--- src/rtl/branch_sequencer.sv ---
// Branch resolution unit for RV32 B-type instructions.
// Accepts one instruction/PC pair, reads rs1/rs2 through a shared register-file
// port, evaluates the funct3 condition and presents next PC and status flags.
module branch_sequencer (
    input  logic        clk,
    input  logic        rst,
    input  logic        in_valid,
    output logic        in_ready,
    input  logic [31:0] instr,
    input  logic [31:0] pc,
    output logic        rf_req,
    output logic [4:0]  rf_addr,
    input  logic        rf_gnt,
    input  logic [31:0] rf_rdata,
    output logic        out_valid,
    input  logic        out_ready,
    output logic        taken,
    output logic [31:0] next_pc,
    output logic        illegal,
    output logic        misaligned
);

    typedef enum logic [2:0] {
        IDLE = 3'd0,
        RD1  = 3'd1,
        RD2  = 3'd2,
        EVAL = 3'd3,
        RESP = 3'd4
    } state_t;

    state_t state;
    state_t state_nxt;

    // Instruction fields and operands captured at accept
    logic               bad_q;
    logic [2:0]         funct3_q;
    logic [4:0]         rs1_q;
    logic [4:0]         rs2_q;
    logic signed [31:0] imm_q;
    logic [31:0]        pc_q;
    logic signed [31:0] op1;
    logic signed [31:0] op2;

    // Decode of the incoming word, only meaningful on the accept cycle
    logic               dec_bad;
    logic [4:0]         dec_rs1;
    logic [4:0]         dec_rs2;
    logic               accept;
    logic [31:0]        target;
    logic               cond;
    logic               take;

    // Opcode must be BRANCH; funct3 010/011 have no defined branch.
    function automatic logic is_illegal(input logic [6:0] opcode, input logic [2:0] f3);
        return (opcode != 7'b1100011) || (f3 == 3'b010) || (f3 == 3'b011);
    endfunction

    // Reassemble the scattered B-type immediate and sign-extend from bit 12.
    function automatic logic signed [31:0] b_imm(input logic [31:0] w);
        return {{19{w[31]}}, w[31], w[7], w[30:25], w[11:8], 1'b0};
    endfunction

    // Branch condition selected by funct3; illegal encodings evaluate false.
    function automatic logic branch_cond(input logic [2:0] f3,
                                         input logic signed [31:0] a,
                                         input logic signed [31:0] b);
        logic [31:0] ua;
        logic [31:0] ub;
        ua = a;
        ub = b;
        case (f3)
            3'b000:  return a == b;
            3'b001:  return a != b;
            3'b100:  return a < b;
            3'b101:  return a >= b;
            3'b110:  return ua < ub;
            3'b111:  return ua >= ub;
            default: return 1'b0;
        endcase
    endfunction

    assign dec_bad = is_illegal(instr[6:0], instr[14:12]);
    assign dec_rs1 = instr[19:15];
    assign dec_rs2 = instr[24:20];
    assign accept  = in_valid && in_ready;
    assign target  = pc_q + imm_q;
    assign cond    = branch_cond(funct3_q, op1, op2);
    assign take    = !bad_q && cond;

    // State register
    always_ff @(posedge clk) begin
        if (rst) begin
            state <= IDLE;
        end else begin
            state <= state_nxt;
        end
    end

    // Next-state decode and handshake/read-port outputs
    always_comb begin
        state_nxt = state;
        in_ready  = 1'b0;
        rf_req    = 1'b0;
        rf_addr   = 5'd0;
        out_valid = 1'b0;
        case (state)
            IDLE: begin
                in_ready = !rst;
                if (accept) begin
                    if (dec_bad || (dec_rs1 == 5'd0 && dec_rs2 == 5'd0)) begin
                        state_nxt = EVAL;
                    end else if (dec_rs1 != 5'd0) begin
                        state_nxt = RD1;
                    end else begin
                        state_nxt = RD2;
                    end
                end
            end
            RD1: begin
                rf_req  = 1'b1;
                rf_addr = rs1_q;
                if (rf_gnt) begin
                    state_nxt = (rs2_q != 5'd0) ? RD2 : EVAL;
                end
            end
            RD2: begin
                rf_req  = 1'b1;
                rf_addr = rs2_q;
                if (rf_gnt) begin
                    state_nxt = EVAL;
                end
            end
            EVAL: begin
                state_nxt = RESP;
            end
            RESP: begin
                out_valid = 1'b1;
                if (out_ready) begin
                    state_nxt = IDLE;
                end
            end
            default: begin
                state_nxt = IDLE;
            end
        endcase
    end

    // Capture fields on accept; operands default to x0 and fill on grants
    always_ff @(posedge clk) begin
        if (accept) begin
            bad_q    <= dec_bad;
            funct3_q <= instr[14:12];
            rs1_q    <= dec_rs1;
            rs2_q    <= dec_rs2;
            imm_q    <= b_imm(instr);
            pc_q     <= pc;
            op1      <= '0;
            op2      <= '0;
        end else if (state == RD1 && rf_gnt) begin
            op1 <= rf_rdata;
        end else if (state == RD2 && rf_gnt) begin
            op2 <= rf_rdata;
        end
    end

    // Result registers, loaded in EVAL and held through RESP
    always_ff @(posedge clk) begin
        if (rst) begin
            taken      <= 1'b0;
            next_pc    <= '0;
            illegal    <= 1'b0;
            misaligned <= 1'b0;
        end else if (state == EVAL) begin
            taken      <= take;
            next_pc    <= take ? target : pc_q + 32'd4;
            illegal    <= bad_q;
            misaligned <= take && (target[1:0] != 2'b00);
        end
    end

endmodule

--- config.mk ---
export PLATFORM = asap7
export DESIGN_NAME = branch_sequencer
export DESIGN_NICKNAME = d
export VERILOG_FILES = /design/src/rtl/branch_sequencer.sv
export SDC_FILE = /design/constraint.sdc
export NUM_CORES = 1
export LEC_CHECK = 0
export BUFFER_PORTS_ARGS = -buffer_cell BUFx2_ASAP7_75t_R
export CAP_MARGIN = 10
export CELL_PAD_IN_SITES_DETAIL_PLACEMENT = 0
export CELL_PAD_IN_SITES_GLOBAL_PLACEMENT = 1
export CORE_MARGIN = 0.75
export CORE_UTILIZATION = 40
export CORNER = TC
export DETAILED_ROUTE_END_ITERATION = 7
export GPL_ROUTABILITY_DRIVEN = 0
export PLACE_DENSITY_LB_ADDON = 0.1
export SYNTH_ARGS = -nofsm -noshare
export SYNTH_HDL_FRONTEND = slang
export SYNTH_SLANG_ARGS = --single-unit
--- constraint.sdc ---
# times in ps, capacitances in fF
create_clock -name clk -period 670 [get_ports clk]
set_input_delay 33.5 -clock clk [delete_from_list [all_inputs] [get_ports clk]]
set_output_delay 33.5 -clock clk [all_outputs]
set_load 10 [all_outputs]
# Word-level counts from Yosys, hierarchy flattened
# Index checks and enable logic that the tools add are counted.
# totals
ff_bits,160
input_bits,101
out_inout_bits,43
word_cells,73
# op_classes
n_addsub,2
n_lt_le_gt_ge,4
eq_ne,18
muxes,14
n_bitwise,1
reduce_logical,21
# ops
operator,n
$ge A32 B32 Y1,2
$lt A32 B32 Y1,2
$add A32 B3 Y32 const B,1
$add A32 B32 Y32,1
$eq A32 B32 Y1,1
$mux W32,1
$ne A32 B32 Y1,1
$eq A3 B3 Y1 const B,5
$pmux W3 S5,1
$eq A3 B2 Y1 const B,4
$mux W3,4
$logic_not A5 Y1,2
$pmux W5 S2,1
$reduce_bool A5 Y1,2
$ne A2 B2 Y1 const B,4
$ne A7 B7 Y1 const B,1
$eq A3 B1 Y1 const B,2
$logic_and A1 B1 Y1,6
$logic_not A3 Y1,2
$pmux W1 S6,1
$mux W1,4
$mux W2,2
$reduce_and A4 Y1,1
$logic_or A1 B1 Y1,3
5 further kinds,6

# Depth between registers and ports, before layout
# depth
ltp_word,7
depth_mapped,14
mapped_depth_nobuf,13

# Worst setup path after synthesis
# OpenSTA, ideal clock, no wires.
# synth_path
path_type,register to register
from,register pc_q[5]
to,register next_pc[31]
setup_time_ps,20.3
arrival_ps,510.0
t_required_ps,649.7
path_slack_ps,139.7
path_stages_with_launch,13
n_path_buf,1
period_less_slack_ps,530.3
path_cell_list,DFFHQNx1 -> BUFx4f -> OR5x1 -> OR4x1 -> OR5x1 -> OR2x2 -> OR3x1 -> OR4x1 -> OR2x2 -> OR3x1 -> OR2x2 -> AO221x1 -> AOI221x1
# synth_via
elab_chain_cells,2
elab_cells_between_ends,3
cone_classes,add/sub: 2; mux: 1
# synth_rtl
item,line_no,text
"start, declared",40,logic [31:0] pc_q;
"start signal, assigned",156,pc_q <= pc;
$add A32 B3 Y32 or $add A32 B32 Y32 (tied branches),"175, 86",
$mux W32 (*),175,next_pc <= take ? target : pc_q + 32'd4;
"end signal, assigned",175,
"end, declared",18,"output logic [31:0] next_pc,"
# Every way passes the cells marked *; elsewhere a longest branch is shown, timed or not.
# A chain may end at the register's enable or synchronous reset.

# Worst setup path after layout
# layout_path
from,register pc_q[3]
to,register next_pc[31]
# The elaborated chain is that of the path after synthesis.

==> impl_metrics.yaml <==
sta:
  fmax_ghz: 1.74
  hold_violations: 0
  setup_tns_ps: 0
  rsz0062_at_grt: "false"
  tightest_slew_ps: 213
  setup-violations-final: 0
  fin_ws_ps: 95.5
  slew_headroom_pct: 33.5
  final.setup_skew_ps: 6.40
  slew_violations: 0
  timing.final.crit_share_pct: 85.7
  min_period_ps: 574
  whs_ps: 5.04
setup_path:
  critical_path_required_ps: 738
  cp_max_fo: 10
  critPathCaptureType: "flip-flop"
  startpoint_type: "flip-flop"
  path_class: "flip-flop to flip-flop"
  crit_arrival_ps: 642
logic_synthesis:
  synthesis.area_um2: 146
  synth_xor_area_share_pct: 10.2
  syn_inst: 1155
  yosysWarnings: 1
  yosys.cell_types.count: 39
  synth_compound_area_share_pct: 25.8
  synthAdderAreaFrac_pct: 1.49
  async_flop_share_pct: 0
  synth_seq_cells: 160
  synth_comb_area_leader: "compound AO/OA/AOI/OAI gates"
  synth.net_count: 1257
  synth-seq-area-share_pct: 31.9
  synth-simple-area-share_pct: 23.0
  avgSynthCellArea_um2: 0.126
  synth_flop_cell: "DFFHQNx1"
place:
  io_buffers: 143
  dpl_worst_slack_ps: 105
  dpl.hpwl_um: 2250
clock_network:
  cts_tree: "built"
  clockRootBuffer: "BUFx4"
  path_clk_slew_ps: 19
  post_cts_resized: 0
  cts_made_buffers: 17
  insertion_delay_ps: 88
  clockBufferDepth: 2
  htree_levels: 4
  cts_sinks: 160
die:
  core_um2: 360
  ios: 144
  die_w_um: 20.6
  initial_core_util_pct: 40.5
  die_h_um: 20.6
  die-area_um2: 425
  num_rows: 70
power:
  combPwrFrac_pct: 53.3
  power_per_cell_area_nw_per_um2: 12200
  power_frac_clock_pct: 14.6
  p_sw_w: 0.000809
  ir_drop_mv: 2.86
  p_sw_share_pct: 37.2
  finalPower_w: 0.00217
  power.leakage_nw: 151
  internal_power_w: 0.00136
  power_frac_seq_pct: 32.1
finish:
  diodes: 0
  final_nets: 1566
  fill_cells: 2041
  seqCellArea_um2: 46.7
  multi_input_area_um2: 88.3
  drive_gt1_share_pct: 49.3
  area_growth_pct: 21.9
route:
  drt-wirelength-per-cell_um: 1.97
  wl_m4_um: 141
  via_count: 11400
  wl_um: 3190
  drc: 0
  wl_m3_um: 1650
  drtIter0Drc: 274
  route.antenna.remaining_nets: 0
  m2_length_um: 1290
  dr.pass1.iters: 4
  vias_per_cell: 7.05
job:
  maxCapViolations: 0
global_route:
  grt.busiest_layer: "M3"
  use_m2_pct: 19.7
  gr-total-overflow: 0
  grt_max_degree: 63
  use_m3_pct: 20.1
  grt_usage_pct: 9.17
  grt_pass1_vias: 10800
  grt_pass1_wl_um: 5110
  m4_usage_pct: 1.98
min_path:
  hold_class: "input pin to flip-flop"
outcome:
  status: "complete, no violations"
==> path summary, 6_finish.rpt <==
path              startpoint     endpoint  slack (ps)  depth (start not counted)
setup / recovery     pc_q[3]  next_pc[31]          96                         11
hold / removal      in_valid     imm_q[1]           5                          3
setup reg to reg     pc_q[3]  next_pc[31]          96                         11
hold reg to reg        bad_q        bad_q          54                          1
==> worst max-delay path, cell delays in order, from the launching register on <==
cell and delay, ps:
DFFHQNx1 83, OR5x1 71, OR4x1 61, OR5x1 57
OR2x2 33, OR3x1 43, OR4x1 54, OR2x2 35
OR3x1 41, OR2x2 28, AO221x1 32, AOI221x1 15
==> per-layer routing <==
layer  up-vias  share of wire, %
M1        4674                 -
M2        6208                41
M3         402                52
M4         123               4.4
M5           0               3.1
M6           0                 0
M7           -                 0
==> area by class of cell <==
class	instances	area share [%]
Sequential cell	160	26.2
Tap cell	140	2.29
Inverter	105	2.58
Timing Repair Buffer	378	15.6
Clock inverter	7	0.303
Clock buffer	25	3.46
Multi-Input combinational cell	802	49.6
==> cell usage in the layout (no fill, tap or decap), types with 18 or more instances in the layout <==
| master | n |
|---|---|
| OR4x1 | 18 |
| AO21x1 | 87 |
| AND4x1 | 18 |
| OAI21x1 | 21 |
| AO32x1 | 19 |
| BUFx10 | 19 |
| AND2x2 | 35 |
| AND3x1 | 39 |
| XOR2x2 | 24 |
| OA211x2 | 87 |
| OA21x2 | 39 |
| NAND2x1 | 101 |
| BUFx2 | 370 |
| NOR2x1 | 53 |
| DFFHQNx1 | 160 |
| OR2x2 | 33 |
| AO22x1 | 23 |
| OR3x1 | 36 |
| XNOR2x2 | 69 |
| INVx1 | 105 |
==> per-stage QoR <==
| stage | util, % | area, um2 | instances |
|---|---|---|---|
| after detailed placement | 43.0 | 155 | 1358 |
| after floorplan | - | 146 | 1155 |
| after CTS | 49.4 | 178 | 1617 |
| final | 49.4 | 178 | 1617 |
| after global placement | 43.0 | 155 | 1358 |
| after global routing | 49.4 | 178 | 1617 |
==> sequential cells by signal, indices dropped and copies added (netlist names) <==
name	cells
state	3
imm_q	12
pc_q	32
taken	1
bad_q	1
misaligned	1
illegal	1
rs1_q	5
funct3_q	3
op2	32
rs2_q	5
op1	32
next_pc	32
==> power groups by stage <==
stage               registers (W)  logic, W  clock network [W]
finish                   0.000697   0.00116           0.000318
global route             0.000709   0.00121           0.000331
CTS                      0.000697   0.00116           0.000322
detailed placement       0.000707   0.00110                  0
global placement         0.000708   0.00110                  0
floorplan                0.000621   0.00109                  0
==> cells by family (layout without fill, tap and decap cells) <==
logic type	count (synthesis)	in the layout
AND/OR/NAND/NOR	363	363
AO/OA/AOI/OAI	330	330
buffers and inverters	193	515
flip-flops	160	160
XOR/XNOR	93	93
adder cells (fa/ha/maj)	16	16
==> Yosys cell counts, types with 5 or more instances <==
master / number / area [um2]
MAJx2: 15 / 1.97
OAI22x1: 8 / 1.17
OA211x2: 87 / 10.1
XNOR2x2: 69 / 11.1
NAND3x1: 5 / 0.802
XOR2x2: 24 / 3.85
DFFHQNx1: 160 / 46.7
AND5x1: 10 / 1.17
AOI21x1: 10 / 1.17
AND3x1: 39 / 3.41
NAND2x1: 101 / 8.84
NOR2x1: 53 / 4.64
OA21x2: 39 / 3.98
AO221x1: 6 / 0.875
OA22x2: 7 / 1.02
INVx1: 105 / 4.59
AND2x2: 35 / 3.06
BUFx2: 85 / 6.20
AOI22x1: 9 / 1.31
AO32x1: 19 / 2.22
AND4x1: 18 / 1.84
AO21x1: 87 / 7.61
OAI21x1: 21 / 2.45
AO22x1: 23 / 3.02
OR4x1: 18 / 1.84
OR5x1: 11 / 1.28
OR3x1: 36 / 3.15
OR2x2: 33 / 2.89
==> what timing repair did <==
action | 4_1_cts | 5_1_grt
setup buffers | 0 | 0
endpoints found under the hold margin | 133 | 0
hold buffers | 227 | 0
(Power assumes the default switching activity.)
